===== src/rtl/mips_instr_encoder.sv =====
`default_nettype none
// ============================================================================
// Module   : mips_instr_encoder
// Purpose  : Encodes MIPS operation requests into 32-bit instruction words
//            with the matching expected ALU control value, buffered in a
//            small FIFO drained over a valid/ready handshake.
// Revision : 1.0 - initial release
// ============================================================================
module mips_instr_encoder #(
    parameter int DEPTH = 4
) (
    input  logic        clk,
    input  logic        rst,
    input  logic        req_valid,
    output logic        req_ready,
    input  logic [3:0]  req_op,
    input  logic [4:0]  req_rs,
    input  logic [4:0]  req_rt,
    input  logic [4:0]  req_rd,
    input  logic [15:0] req_imm,
    output logic        out_valid,
    input  logic        out_ready,
    output logic [31:0] out_instr,
    output logic [2:0]  out_alu_ctrl,
    output logic        err,
    output logic [7:0]  err_count
);

    localparam int AW = (DEPTH > 1) ? $clog2(DEPTH) : 1;
    localparam int CW = $clog2(DEPTH + 1);

    localparam logic [5:0] c_funct_add = 6'b100000;
    localparam logic [5:0] c_funct_sub = 6'b100010;
    localparam logic [5:0] c_funct_and = 6'b100100;
    localparam logic [5:0] c_funct_or  = 6'b100101;
    localparam logic [5:0] c_funct_slt = 6'b101010;
    localparam logic [5:0] c_op_addi   = 6'b001000;
    localparam logic [5:0] c_op_ori    = 6'b001101;
    localparam logic [5:0] c_op_slti   = 6'b001010;
    localparam logic [5:0] c_op_andi   = 6'b001100;
    localparam logic [5:0] c_op_beq    = 6'b000100;
    localparam logic [5:0] c_op_bne    = 6'b000101;

    logic [31:0]   r_mem_instr [DEPTH];
    logic [2:0]    r_mem_ctrl  [DEPTH];
    logic [AW-1:0] r_wptr;
    logic [AW-1:0] r_rptr;
    logic [CW-1:0] r_count;
    logic          r_err;
    logic [7:0]    r_err_count;

    logic          w_legal;
    logic [31:0]   w_instr;
    logic [2:0]    w_ctrl;
    logic          w_accept;
    logic          w_push;
    logic          w_pop;

    // Encode the incoming request into an instruction word and ALU control
    always_comb begin
        w_legal = 1'b1;
        w_instr = '0;
        w_ctrl  = '0;
        case (req_op)
            4'd0:  begin w_instr = {6'b000000, req_rs, req_rt, req_rd, 5'b00000, c_funct_add}; w_ctrl = 3'b010; end
            4'd1:  begin w_instr = {6'b000000, req_rs, req_rt, req_rd, 5'b00000, c_funct_sub}; w_ctrl = 3'b110; end
            4'd2:  begin w_instr = {6'b000000, req_rs, req_rt, req_rd, 5'b00000, c_funct_and}; w_ctrl = 3'b000; end
            4'd3:  begin w_instr = {6'b000000, req_rs, req_rt, req_rd, 5'b00000, c_funct_or};  w_ctrl = 3'b001; end
            4'd4:  begin w_instr = {6'b000000, req_rs, req_rt, req_rd, 5'b00000, c_funct_slt}; w_ctrl = 3'b111; end
            4'd5:  begin w_instr = {c_op_addi, req_rs, req_rt, req_imm}; w_ctrl = 3'b010; end
            4'd6:  begin w_instr = {c_op_ori,  req_rs, req_rt, req_imm}; w_ctrl = 3'b001; end
            4'd7:  begin w_instr = {c_op_slti, req_rs, req_rt, req_imm}; w_ctrl = 3'b111; end
            4'd8:  begin w_instr = {c_op_andi, req_rs, req_rt, req_imm}; w_ctrl = 3'b000; end
            4'd9:  begin w_instr = {c_op_beq,  req_rs, req_rt, req_imm}; w_ctrl = 3'b101; end
            4'd10: begin w_instr = {c_op_bne,  req_rs, req_rt, req_imm}; w_ctrl = 3'b011; end
            default: w_legal = 1'b0;
        endcase
    end

    // Handshake status comes from the registered count only
    assign req_ready    = (r_count != CW'(DEPTH));
    assign out_valid    = (r_count != '0);
    assign w_accept     = req_valid && req_ready;
    assign w_push       = w_accept && w_legal;
    assign w_pop        = out_valid && out_ready;
    assign out_instr    = out_valid ? r_mem_instr[r_rptr] : 32'd0;
    assign out_alu_ctrl = out_valid ? r_mem_ctrl[r_rptr]  : 3'd0;
    assign err          = r_err;
    assign err_count    = r_err_count;

    // Storage array needs no reset; only valid slots are ever presented
    always_ff @(posedge clk) begin
        if (w_push) begin
            r_mem_instr[r_wptr] <= w_instr;
            r_mem_ctrl[r_wptr]  <= w_ctrl;
        end
    end

    // FIFO pointers/count and illegal-request tracking
    always_ff @(posedge clk or posedge rst) begin
        if (rst) begin
            r_wptr      <= '0;
            r_rptr      <= '0;
            r_count     <= '0;
            r_err       <= 1'b0;
            r_err_count <= '0;
        end else begin
            if (w_push) r_wptr <= r_wptr + AW'(1);
            if (w_pop)  r_rptr <= r_rptr + AW'(1);
            if (w_push && !w_pop)      r_count <= r_count + CW'(1);
            else if (!w_push && w_pop) r_count <= r_count - CW'(1);
            r_err <= w_accept && !w_legal;
            if (w_accept && !w_legal && (r_err_count != 8'hFF))
                r_err_count <= r_err_count + 8'd1;
        end
    end

endmodule
`default_nettype wire

===== config.mk =====
export PLATFORM = asap7
export DESIGN_NAME = mips_instr_encoder
export DESIGN_NICKNAME = d
export VERILOG_FILES = /design/src/rtl/mips_instr_encoder.sv
export SDC_FILE = /design/constraint.sdc
export NUM_CORES = 1
export LEC_CHECK = 0
export BUFFER_PORTS_ARGS = -buffer_cell BUFx2_ASAP7_75t_R
export CAP_MARGIN = 10
export CORE_MARGIN = 1
export CORE_UTILIZATION = 58
export CORNER = BC
export CTS_CLUSTER_DIAMETER = 10
export CTS_CLUSTER_SIZE = 16
export DETAILED_ROUTE_END_ITERATION = 16
export PLACE_DENSITY_LB_ADDON = 0.25
export SLEW_MARGIN = 20
export SYNTH_ARGS = -nofsm -noshare
export SYNTH_HDL_FRONTEND = slang
export SYNTH_SLANG_ARGS = --single-unit

===== constraint.sdc =====
# times in ps, capacitances in fF
create_clock -name clk -period 279 [get_ports clk]
set_input_delay 55.8 -clock clk [delete_from_list [all_inputs] [get_ports clk]]
set_output_delay 55.8 -clock clk [all_outputs]
set_load 2 [all_outputs]

==> qor.csv, run 1 <==
stage;metric;value;unit
run_status;outcome;finished clean;
floorplan;top-level I/O count;85;
min_path;path type of the worst min-delay path;in -> async;
routing;sum of M3 wire segment lengths after detailed routing;1.19;mm
yosys;dominant cell by count in the synthesized netlist;DFFHQNx1_ASAP7_75t_R;
flow_run;number of max-capacitance violations reported;0;
timing;total of endpoints with negative setup slack in the final report;0;
floorplan;initial core utilization;58.9;%
yosys;area share of the largest cell type after synthesis;33.0;%
placement;placed inst area;124;um2
timing;RSZ-0062 raised after global routing;true;
timing;number of endpoints with negative hold slack in the final report;0;
timing;slew at the pin with the worst max-slew slack;137;ps
power;P per Cell Area;42100;nW/um2
yosys;Synth Register Bits;148;
finish;Synth-to-Final Area Change;12.6;%
worst_setup_path;Worst Setup End Kind;output port;
yosys;synthesis warning total;1;
yosys;commonest cells in the synthesized netlist;DFFHQNx1_ASAP7_75t_R (132), INVx1_ASAP7_75t_R (107), AO21x1_ASAP7_75t_R (102);
timing;total negative slack;0;ps
placement;count of input and output buffers;82;
worst_setup_path;required time of the worst setup path;223;ps
routing;number of search-and-repair iterations in the first detailed-routing pass;4;
placement;DP HPWL;1.54;mm
finish;Post-Layout Inst Area;131;um2
power;leakage dissipation;75.2;nW
power;total power of the final layout;0.00552;W
clock_tree;clock tree from TritonCTS;done;
clock_tree;maximum root-to-sink buffer count;2;
timing;worst-case clock skew;4.69;ps
finish;antenna diode count;0;
worst_setup_path;startpoint type of the worst setup path;flip-flop;
yosys;number of distinct library cells after synthesis;33;
global_route;global-route wire length before repair;3.70;mm
routing;Vias per Instance;7.60;
yosys;average footprint of a synthesized cell;0.132;um2
clock_tree;clock buffers created by TritonCTS;17;
clock_tree;clk root buf;BUFx4_ASAP7_75t_R;
clock_tree;Clock Sinks;148;
routing;Starting DRT DRC Count;189;
routing;via total after detailed routing;8197;
routing;Post-DRT Antenna Nets;0;
routing;WL M2;843;um
yosys;part of the Yosys area used for sequential elements;38.2;%
routing;amount of wire on M4 after detailed routing;270;um
routing;# DRC;0;
global_route;Total Routing Usage GR;10.9;%
yosys;post-synthesis async set-or-reset flop share;10.8;%
floorplan;die footprint;262;um2
global_route;largest net degree at the start of global routing;51;
worst_setup_path;Crit Path Class;reg -> out;
timing;fin crit share;99.6;%
floorplan;area of the core;198;um2
finish;Post-layout nets;1000;
timing;Max transition margin;57.2;%
finish;proportion of layout cells with a drive suffix above 1;40.2;%
yosys;most instantiated flip-flop cell in the synthesis netlist;DFFHQNx1_ASAP7_75t_R;
routing;WL/cell;2.19;um
worst_setup_path;largest fanout on the critical path;19;
timing;max-slew violation count;0;
placement;final weighted congestion in routability-driven placement;0.534;
floorplan;floorplan die height;16.2;um
yosys;cell type with the largest total area after synthesis;DFFHQNx1_ASAP7_75t_R;
timing;max frequency;3.60;GHz
clock_tree;maximum level of the CTS H-tree;4;
floorplan;Chip Width;16.2;um
yosys;most area-consuming cells after synthesis;DFFHQNx1_ASAP7_75t_R (33%), OA31x2_ASAP7_75t_R (9.0%), AO21x1_ASAP7_75t_R (7.7%), OA21x2_ASAP7_75t_R (7.4%), OA211x2_ASAP7_75t_R (7.0%);
worst_setup_path;arrival time of data at the critical path endpoint;222;ps
yosys;Mapped Area;116;um2
floorplan;Cell Rows;52;
timing;Period minus WS final;278;ps
clock_tree;worst skew pair latency;63;ps
timing;worst hold-check slack;13.0;ps
yosys;Synth Instances;884;
clock_tree;clock slew at reported path FFs;13;ps
global_route;total global routing overflow;0;
global_route;number of global-route vias before repair;7513;
routing;sum of routed wire length over all layers;2.36;mm
power;maximum vdd ir drop;10.9;mV
-- worst max-delay path, stage by stage (launching register included) --
cell	delay, ps
DFFASRHQNx1_ASAP7_75t_R	43
BUFx3_ASAP7_75t_R	21
BUFx6f_ASAP7_75t_R	20
NAND2x1_ASAP7_75t_R	8
OA211x2_ASAP7_75t_R	25
OA21x2_ASAP7_75t_R	18
BUFx2_ASAP7_75t_R	15
-- report_power, final --
part           switching, W  internal (W)
sequential         0.000260       0.00154
clock              0.000336      0.000635
combinational       0.00127       0.00147
total               0.00187       0.00365
-- through the flow --
| stage | std cells | setup slack (ps) | utilization (%) |
|---|---|---|---|
| floorplan | 900 | 61.7 | - |
| finish | 1078 | 1.00 | 66.3 |
| CTS | 1077 | 1.65 | 66.1 |
| global route | 1078 | -5.16 | 66.3 |
| global placement | 1041 | 24.0 | 62.4 |
| detailed placement | 1041 | 24.6 | 62.4 |
-- final cells by class --
class,count,area [um2]
clock buffers,27,6.12
clock inverters,5,0.671
fillers,1022,66.7
inverters,107,4.71
multi-input cells,552,61.2
flip-flops and latches,148,44.6
well taps,104,3.03
tie cells,18,0.787
repair buffers,117,10.1
-- registers in the layout (all words and copies together), names as in the netlist --
register and flops:
r_rptr 2, r_wptr 2, r_mem_instr 120, r_mem_ctrl 12, err 1, r_count 3, err_count 8
-- final timing paths --
check | startpoint | endpoint | slack [ps] | depth (start not counted)
worst max-delay path | r_rptr[0] | out_instr[28] | 1 | 6
worst min-delay path | rst | r_wptr[1] | 13 | 2
worst max register to register | r_count[0] | r_mem_instr[2][14] | 45 | 6
worst min register to register | r_mem_instr[3][26] | r_mem_instr[3][26] | 37 | 1
max in group asynchronous | rst | r_count[2] | 245 | 2
min in group clk | req_rt[3] | r_mem_instr[1][19] | 18 | 3
-- cells in the final DEF (no fill, tap or decap), drive strengths merged, types with 25 or more instances in the layout --
cell type	netlist	final
AOI21	25	25
OA211	70	70
DFFHQN	132	132
AO21	102	102
NAND2	76	76
OA21	84	84
BUF	75	144
OAI21	28	28
INV	107	111
OA31	48	48
AND3	54	54
-- what timing repair did --
action                     CTS  global route
gates resized for setup      3             8
setup buffers                4             1
setup endpoints to repair   33            33
hold buffers                 0             0
pin swaps                    0             0
-- per-layer routing --
layer  part of all wire [%]  track usage (%)  vias up
M7                        0                0        -
M6                        0                0        0
M5                      2.5             2.71        0
M4                       11             2.51       68
M3                       50             23.0      476
M2                       36             24.9     4463
M1                        -                -     3190
-- cells by family (layout without fill, tap and decap cells) --
group / Yosys count / in the layout / share of synthesized area [%]
AO/OA/AOI/OAI: 363 / 363 / 37.1
buffers and inverters: 182 / 256 / 9.17
flip-flops: 148 / 148 / 38.2
AND/OR/NAND/NOR: 176 / 176 / 13.6
other: 2 / 18 / 0.0751
XOR/XNOR: 13 / 13 / 1.79
(Power assumes the default switching activity.)
==> run 2: changes to the inputs <==
- CORE_ASPECT_RATIO: unset -> 0.6
- GPL_TIMING_DRIVEN: unset -> 0
==> run 2 against run 1 <==
Against the previous run:
- the flow now finishes with violations (setup timing)
- first-iteration DRC count increased by 4.2%
- via count rose by 8.0%
- combinational power is 6% higher
- register-to-register slack lost 4 ps
- non-clock buffer count is 45 higher
- flip-flop and latch count unchanged
- largest power group unchanged
==> qor.csv, run 2 (synthesis results as in run 1) <==
stage;metric;value;unit
clock_tree;clock buffers created by TritonCTS;17;
timing;worst hold-check slack;14.8;ps
clock_tree;maximum root-to-sink buffer count;2;
finish;most used cells in the layout excluding fill and tap cells;DFFHQNx1_ASAP7_75t_R (132), BUFx2_ASAP7_75t_R (116), INVx1_ASAP7_75t_R (106);
timing;slew at the pin with the worst max-slew slack;111;ps
timing;total negative slack;-13.5;ps
worst_setup_path;arrival time of data at the critical path endpoint;226;ps
finish;antenna diode count;0;
global_route;Total Routing Usage GR;12.8;%
floorplan;Chip Width;20.3;um
routing;Post-DRT Antenna Nets;0;
timing;total of endpoints with negative setup slack in the final report;16;
finish;Synth-to-Final Area Change;13.7;%
timing;post-layout worst setup margin;-2.46;ps
power;maximum vdd ir drop;12.1;mV
power;leakage dissipation;76.3;nW
floorplan;area of the core;197;um2
clock_tree;maximum level of the CTS H-tree;4;
timing;RSZ-0062 raised after global routing;true;
timing;worst-case clock skew;5.15;ps
run_status;outcome;finished with violations;
timing;max frequency;3.55;GHz
timing;number of endpoints with negative hold slack in the final report;0;
worst_setup_path;largest fanout on the critical path;10;
global_route;global-route wire length before repair;4.15;mm
worst_setup_path;Worst Setup End Kind;output port;
floorplan;initial core utilization;59.1;%
min_path;path type of the worst min-delay path;in -> reg;
finish;proportion of layout cells with a drive suffix above 1;43.0;%
timing;max-slew violation count;0;
finish;commonest non-fill, non-tap cell in the layout;DFFHQNx1_ASAP7_75t_R;
clock_tree;clock slew at reported path FFs;13;ps
finish;Post-layout nets;1045;
power;P per Cell Area;41500;nW/um2
flow_run;number of max-capacitance violations reported;0;
floorplan;Cell Rows;40;
finish;final cell count without fillers;1099;
placement;DP HPWL;1.97;mm
routing;WL/cell;2.50;um
timing;Period minus WS final;281;ps
routing;number of search-and-repair iterations in the first detailed-routing pass;4;
finish;register with the most flip-flops;r_mem_instr;
global_route;total global routing overflow;0;
routing;# DRC;0;
floorplan;floorplan die height;13.0;um
routing;Vias per Instance;8.05;
global_route;largest net degree at the start of global routing;17;
placement;final weighted congestion in routability-driven placement;0.597;
floorplan;top-level I/O count;85;
worst_setup_path;startpoint type of the worst setup path;flip-flop;
placement;pre-CTS setup slack;36.6;ps
floorplan;die footprint;263;um2
placement;count of input and output buffers;81;
routing;via total after detailed routing;8849;
power;total power of the final layout;0.00550;W
run_status;violations in the final reports;setup timing;
timing;fin crit share;101;%
worst_setup_path;Crit Path Class;reg -> out;
clock_tree;clock tree from TritonCTS;done;
placement;cell count after placement;1061;
worst_setup_path;required time of the worst setup path;223;ps
routing;Starting DRT DRC Count;197;
clock_tree;CTS hold repair buffers;0;
global_route;number of global-route vias before repair;7869;
finish;Largest register FFs;120;
clock_tree;worst skew pair latency;64;ps
routing;sum of routed wire length over all layers;2.75;mm
clock_tree;clk root buf;BUFx4_ASAP7_75t_R;
timing;Max transition margin;65.4;%
clock_tree;Clock Sinks;148;
==> run 2: cell count changes in the layout (fill, tap and decap cells not counted) <==
cell and delta:
BUFx4f_ASAP7_75t_R +8, CKINVDCx5p33_ASAP7_75t_R -1, BUFx12_ASAP7_75t_R +2, NAND3x1_ASAP7_75t_R -1
BUFx6f_ASAP7_75t_R -1, INVx6_ASAP7_75t_R +1, BUFx24_ASAP7_75t_R -5, BUFx12f_ASAP7_75t_R -1
BUFx3_ASAP7_75t_R +11, INVx5_ASAP7_75t_R -1, INVx2_ASAP7_75t_R +1, NAND3x2_ASAP7_75t_R +1
BUFx2_ASAP7_75t_R +31
==> run 2: area by class of cell <==
cell class,instances,area [um2]
clock inverters,5,0.437
well taps,80,2.33
multi-input cells,552,61.3
fillers,1051,64.7
repair buffers,87,6.50
flip-flops and latches,148,44.6
clock buffers,27,4.75
plain buffers,75,7.04
tie cells,18,0.787
inverters,107,4.69
==> run 2: path summary, 6_finish.rpt <==
path / endpoint / start / cells past startpoint / slack (ps)
max: out_instr[4] / r_rptr[0] / 6 / -2
min: r_mem_instr[1][16] / req_rt[0] / 3 / 15
max reg2reg: r_mem_instr[0][28] / r_count[1] / 6 / 40
min reg2reg: r_mem_instr[1][26] / r_mem_instr[1][26] / 1 / 37
max in group asynchronous: r_count[1] / rst / 2 / 239
min in group asynchronous: err / rst / 2 / 16
==> run 2: per-stage QoR <==
stage	utilization (%)	cell area, um2
5_1_grt	67.2	132
3_5_place_dp	63.6	125
4_1_cts	66.8	132
2_1_floorplan	-	117
6_report	67.2	132
3_3_place_gp	63.6	125
==> run 2: power by group <==
part           internal, W  leakage [nW]  total (W)  switching [W]
sequential         0.00154          22.0    0.00180       0.000254
combinational      0.00155          49.6    0.00291        0.00136
clock             0.000470          4.70   0.000794       0.000325
total              0.00356          76.3    0.00550        0.00194
==> run 2: what timing repair did <==
| action | in CTS | in global routing |
|---|---|---|
| gates resized for setup | 31 | 15 |
| gates cloned | 0 | 0 |
| pin swaps | 0 | 1 |
| endpoints found under the setup margin | 34 | 33 |
| setup buffers | 4 | 2 |
==> run 2: critical path, stage by stage (launching register included) <==
cell	delay [ps]
DFFASRHQNx1_ASAP7_75t_R	42
BUFx6f_ASAP7_75t_R	18
BUFx12f_ASAP7_75t_R	17
BUFx6f_ASAP7_75t_R	18
OA211x2_ASAP7_75t_R	23
OA21x2_ASAP7_75t_R	18
BUFx2_ASAP7_75t_R	15
==> run 2: metal layers <==
layer / track usage (%) / wire length (um) / vias up
M5: 2.58 / 52 / 2
M6: 0 / 0 / 0
M7: 0 / 0 / -
M2: 32.4 / 1060 / 4742
M1: - / - / 3279
M4: 4.65 / 455 / 62
M3: 23.3 / 1180 / 764
==> run 3: changes to the inputs <==
- ABC_AREA: unset -> 1
==> run 3 against run 2 <==
Against the previous run:
- the run now ends clean
- critical path type unchanged
- via count is 9.3% lower
- total power is 9.1% lower
- critical path depth unchanged
- first-iteration DRC count shrank 14%
- clock power is 4.9% higher
- critical endpoint is now out_instr[24]
==> qor.csv, run 3 <==
stage;metric;value;unit
timing;Period minus WS final;278;ps
timing;worst hold-check slack;14.7;ps
worst_setup_path;flop-to-flop setup slack;54;ps
yosys;part of the Yosys area used for sequential elements;42.3;%
clock_tree;worst skew pair latency;63;ps
routing;sum of routed wire length over all layers;2.45;mm
placement;pre-CTS setup slack;42.2;ps
placement;DP HPWL;1.77;mm
power;share of power burned in registers;33.7;%
global_route;largest net degree at the start of global routing;17;
power;power spent charging and discharging nets;0.00182;W
power;maximum vdd ir drop;10.5;mV
floorplan;Cell Rows;38;
routing;Starting DRT DRC Count;169;
timing;total negative slack;0;ps
timing;max frequency;3.60;GHz
worst_setup_path;end of the critical path;out_instr[24];
finish;final core area utilization;68.6;%
floorplan;top-level I/O count;85;
routing;Vias per Instance;7.94;
yosys;average footprint of a synthesized cell;0.133;um2
placement;final weighted congestion in routability-driven placement;0.578;
clock_tree;clock tree from TritonCTS;done;
flow_run;number of max-capacitance violations reported;0;
power;internal power contribution;0.00319;W
floorplan;Chip Width;19.4;um
yosys;share of the synthesized area in compound gates (AO/OA/AOI/OAI);33.2;%
finish;Largest register FFs;120;
placement;count of input and output buffers;81;
yosys;most area-consuming cells after synthesis;DFFHQNx1_ASAP7_75t_R (37%), AO21x1_ASAP7_75t_R (21%), NOR2x1_ASAP7_75t_R (8.8%), DFFASRHQNx1_ASAP7_75t_R (5.8%), OAI21x1_ASAP7_75t_R (5.2%);
routing;sum of M3 wire segment lengths after detailed routing;1.11;mm
yosys;area share of fa/ha/maj cells after synthesis;0;%
worst_setup_path;critical register-to-register path endpoint;r_mem_instr[1][7];
run_status;outcome;finished clean;
worst_setup_path;Crit. Startpoint;r_rptr[1];
timing;worst-case clock skew;4.05;ps
routing;WL/cell;2.42;um
worst_setup_path;origin of the critical flop-to-flop path;r_count[1];
yosys;most instantiated flip-flop cell in the synthesis netlist;DFFHQNx1_ASAP7_75t_R;
finish;Post-layout nets;962;
yosys;simple-gate share of the synthesized area;16.1;%
global_route;Total Routing Usage GR;12.5;%
timing;post-layout worst setup margin;1.30;ps
floorplan;die footprint;241;um2
yosys;Synth Register Bits;148;
finish;register with the most flip-flops;r_mem_instr;
floorplan;initial core utilization;59.2;%
routing;Post-DRT Antenna Nets;0;
routing;# DRC;0;
worst_setup_path;largest fanout on the critical path;10;
routing;number of search-and-repair iterations in the first detailed-routing pass;4;
global_route;total global routing overflow;0;
timing;fin crit share;99.5;%
finish;total of fill cells in the finished design;868;
yosys;number of distinct library cells after synthesis;28;
global_route;global-route wire length before repair;3.78;mm
power;P per Cell Area;41000;nW/um2
finish;Synth-to-Final Area Change;15.8;%
worst_setup_path;Worst Setup End Kind;output port;
worst_setup_path;cell with the largest stage delay on the worst path;DFFASRHQNx1_ASAP7_75t_R;
worst_setup_path;Buffers & Inverters on Critical Path;4;
timing;total of endpoints with negative setup slack in the final report;0;
min_path;hold path start;req_rd[3];
finish;area used by multi-input combinational logic;54.0;um2
yosys;dominant cell by count in the synthesized netlist;AO21x1_ASAP7_75t_R;
yosys;post-synthesis share of cell area spent on xor and xnor gates;1.99;%
finish;commonest non-fill, non-tap cell in the layout;AO21x1_ASAP7_75t_R;
timing;RSZ-0062 raised after global routing;true;
timing;slew at the pin with the worst max-slew slack;109;ps
clock_tree;Clock Sinks;148;
worst_setup_path;crit path cell chain;INVx2, BUFx4f, BUFx6f, AO21x1, AOI21x1, BUFx2;
worst_setup_path;largest stage delay on the critical path;55;ps
floorplan;area of the core;178;um2
yosys;cell type with the largest total area after synthesis;DFFHQNx1_ASAP7_75t_R;
power;leakage dissipation;71.6;nW
clock_tree;clock slew at reported path FFs;13;ps
clock_tree;clock buffers created by TritonCTS;17;
yosys;Synth Instances;795;
clock_tree;clk root buf;BUFx4_ASAP7_75t_R;
global_route;number of global-route vias before repair;7356;
power;power share of the clock group;16.6;%
finish;proportion of layout cells with a drive suffix above 1;27.6;%
worst_setup_path;required time of the worst setup path;223;ps
yosys;synthesis warning total;1;
power;logic gate share of total power;49.6;%
yosys;largest family of logic cells by synthesized area;compound AO/OA/AOI/OAI gates;
worst_setup_path;startpoint type of the worst setup path;flip-flop;
worst_setup_path;number of cells on the critical path;6;
worst_setup_path;Worst R2R Path Depth;9;
min_path;path type of the worst min-delay path;in -> reg;
clock_tree;maximum root-to-sink buffer count;2;
worst_setup_path;Crit Path Class;reg -> out;
routing;WL M2;926;um
worst_setup_path;Top delay family on crit path;buffers and inverters;
worst_setup_path;arrival time of data at the critical path endpoint;222;ps
floorplan;floorplan die height;12.4;um
routing;via total after detailed routing;8030;
yosys;commonest cells in the synthesized netlist;AO21x1_ASAP7_75t_R (247), DFFHQNx1_ASAP7_75t_R (132), NOR2x1_ASAP7_75t_R (106);
routing;amount of wire on M4 after detailed routing;368;um
finish;most used cells in the layout excluding fill and tap cells;AO21x1_ASAP7_75t_R (247), DFFHQNx1_ASAP7_75t_R (132), NOR2x1_ASAP7_75t_R (106);
yosys;post-synthesis async set-or-reset flop share;10.8;%
timing;max-slew violation count;0;
finish;antenna diode count;0;
finish;Sequential cell area;44.6;um2
power;proportion of total power due to net switching;36.3;%
yosys;Mapped Area;105;um2
timing;Max transition margin;66.0;%
clock_tree;maximum level of the CTS H-tree;4;
timing;number of endpoints with negative hold slack in the final report;0;
yosys;area share of the largest cell type after synthesis;36.5;%
[run 3: cell count changes after synthesis, sizes merged, moves of 16 or more]
cell   before  now
OA31       48    0
OA211      70    1
NAND2      76   40
OAI21      28   47
INV       107   30
NOR2        7  108
AND3       54    2
BUF        75   59
AO21      102  264
OA21       84    0
AOI21      25   41
[run 3: cell type report]
type,instances,share of cell area (%)
buffer,59,5.14
clock inverter,6,0.359
multi-input combinational,556,44.3
clock buffer,25,4.14
inverter,30,1.24
tap,76,1.82
tie,18,0.646
timing repair buffer,93,5.85
sequential,148,36.5
[run 3: worst register-to-register path: stages (launching register included)]
cell                     delay, ps
DFFASRHQNx1_ASAP7_75t_R         50
NAND2x2_ASAP7_75t_R             15
BUFx3_ASAP7_75t_R               18
OAI21x1_ASAP7_75t_R             15
NOR2x2_ASAP7_75t_R              26
NAND2x2_ASAP7_75t_R             23
INVx3_ASAP7_75t_R               17
BUFx6f_ASAP7_75t_R              24
NOR2x1_ASAP7_75t_R              16
AO21x2_ASAP7_75t_R              13
[run 3: power groups by stage]
stage	registers (W)	logic [W]	clock network, W
finish	0.00169	0.00248	0.000833
global route	0.00171	0.00258	0.000858
CTS	0.00168	0.00240	0.000832
detailed placement	0.00171	0.00233	0
global placement	0.00170	0.00229	0
floorplan	0.00168	0.00189	0
[run 3: cell families (layout without fill, tap and decap cells)]
group	after synthesis	after routing
AOI/OAI and AO/OA	361	361
buffers and inverters	89	213
DFF	148	148
other	2	18
and+or+nand+nor	182	182
xor gates and xnor gates	13	13
[run 3: worst min path at each step]
stage / cells past startpoint / slack [ps] / to
2_1_floorplan: 2 / 42 / r_mem_instr[0][29]
3_3_place_gp: 2 / 42 / r_mem_instr[3][0]
3_5_place_dp: 2 / 43 / r_mem_instr[2][5]
4_1_cts: 3 / 15 / r_mem_instr[1][14]
5_1_grt: 3 / 14 / r_mem_instr[1][14]
6_report: 3 / 15 / r_mem_instr[1][14]
[run 3: repair_timing]
action                                  in CTS  in global routing
pin swaps                                    1                  1
hold buffers                                 0                  0
setup buffers                                6                  5
gates cloned                                 0                  1
resized for setup                           28                 23
endpoints found under the setup margin      30                 33
[run 3: through the flow]
stage | cells | total power [W] | area, um2
finish | 1011 | 0.00500 | 122
CTS | 1005 | 0.00492 | 121
global placement | 968 | 0.00399 | 114
floorplan | 811 | 0.00357 | 106
detailed placement | 968 | 0.00404 | 114
global route | 1011 | 0.00514 | 122
[run 3: routing by layer]
metal | vias up | track usage (%) | share of wire [%]
M2 | 4321 | 31.0 | 38
M3 | 719 | 23.7 | 45
M4 | 71 | 3.81 | 15
M7 | - | 0 | 0
M1 | 2919 | - | -
M5 | 0 | 2.42 | 2.1
M6 | 0 | 0 | 0
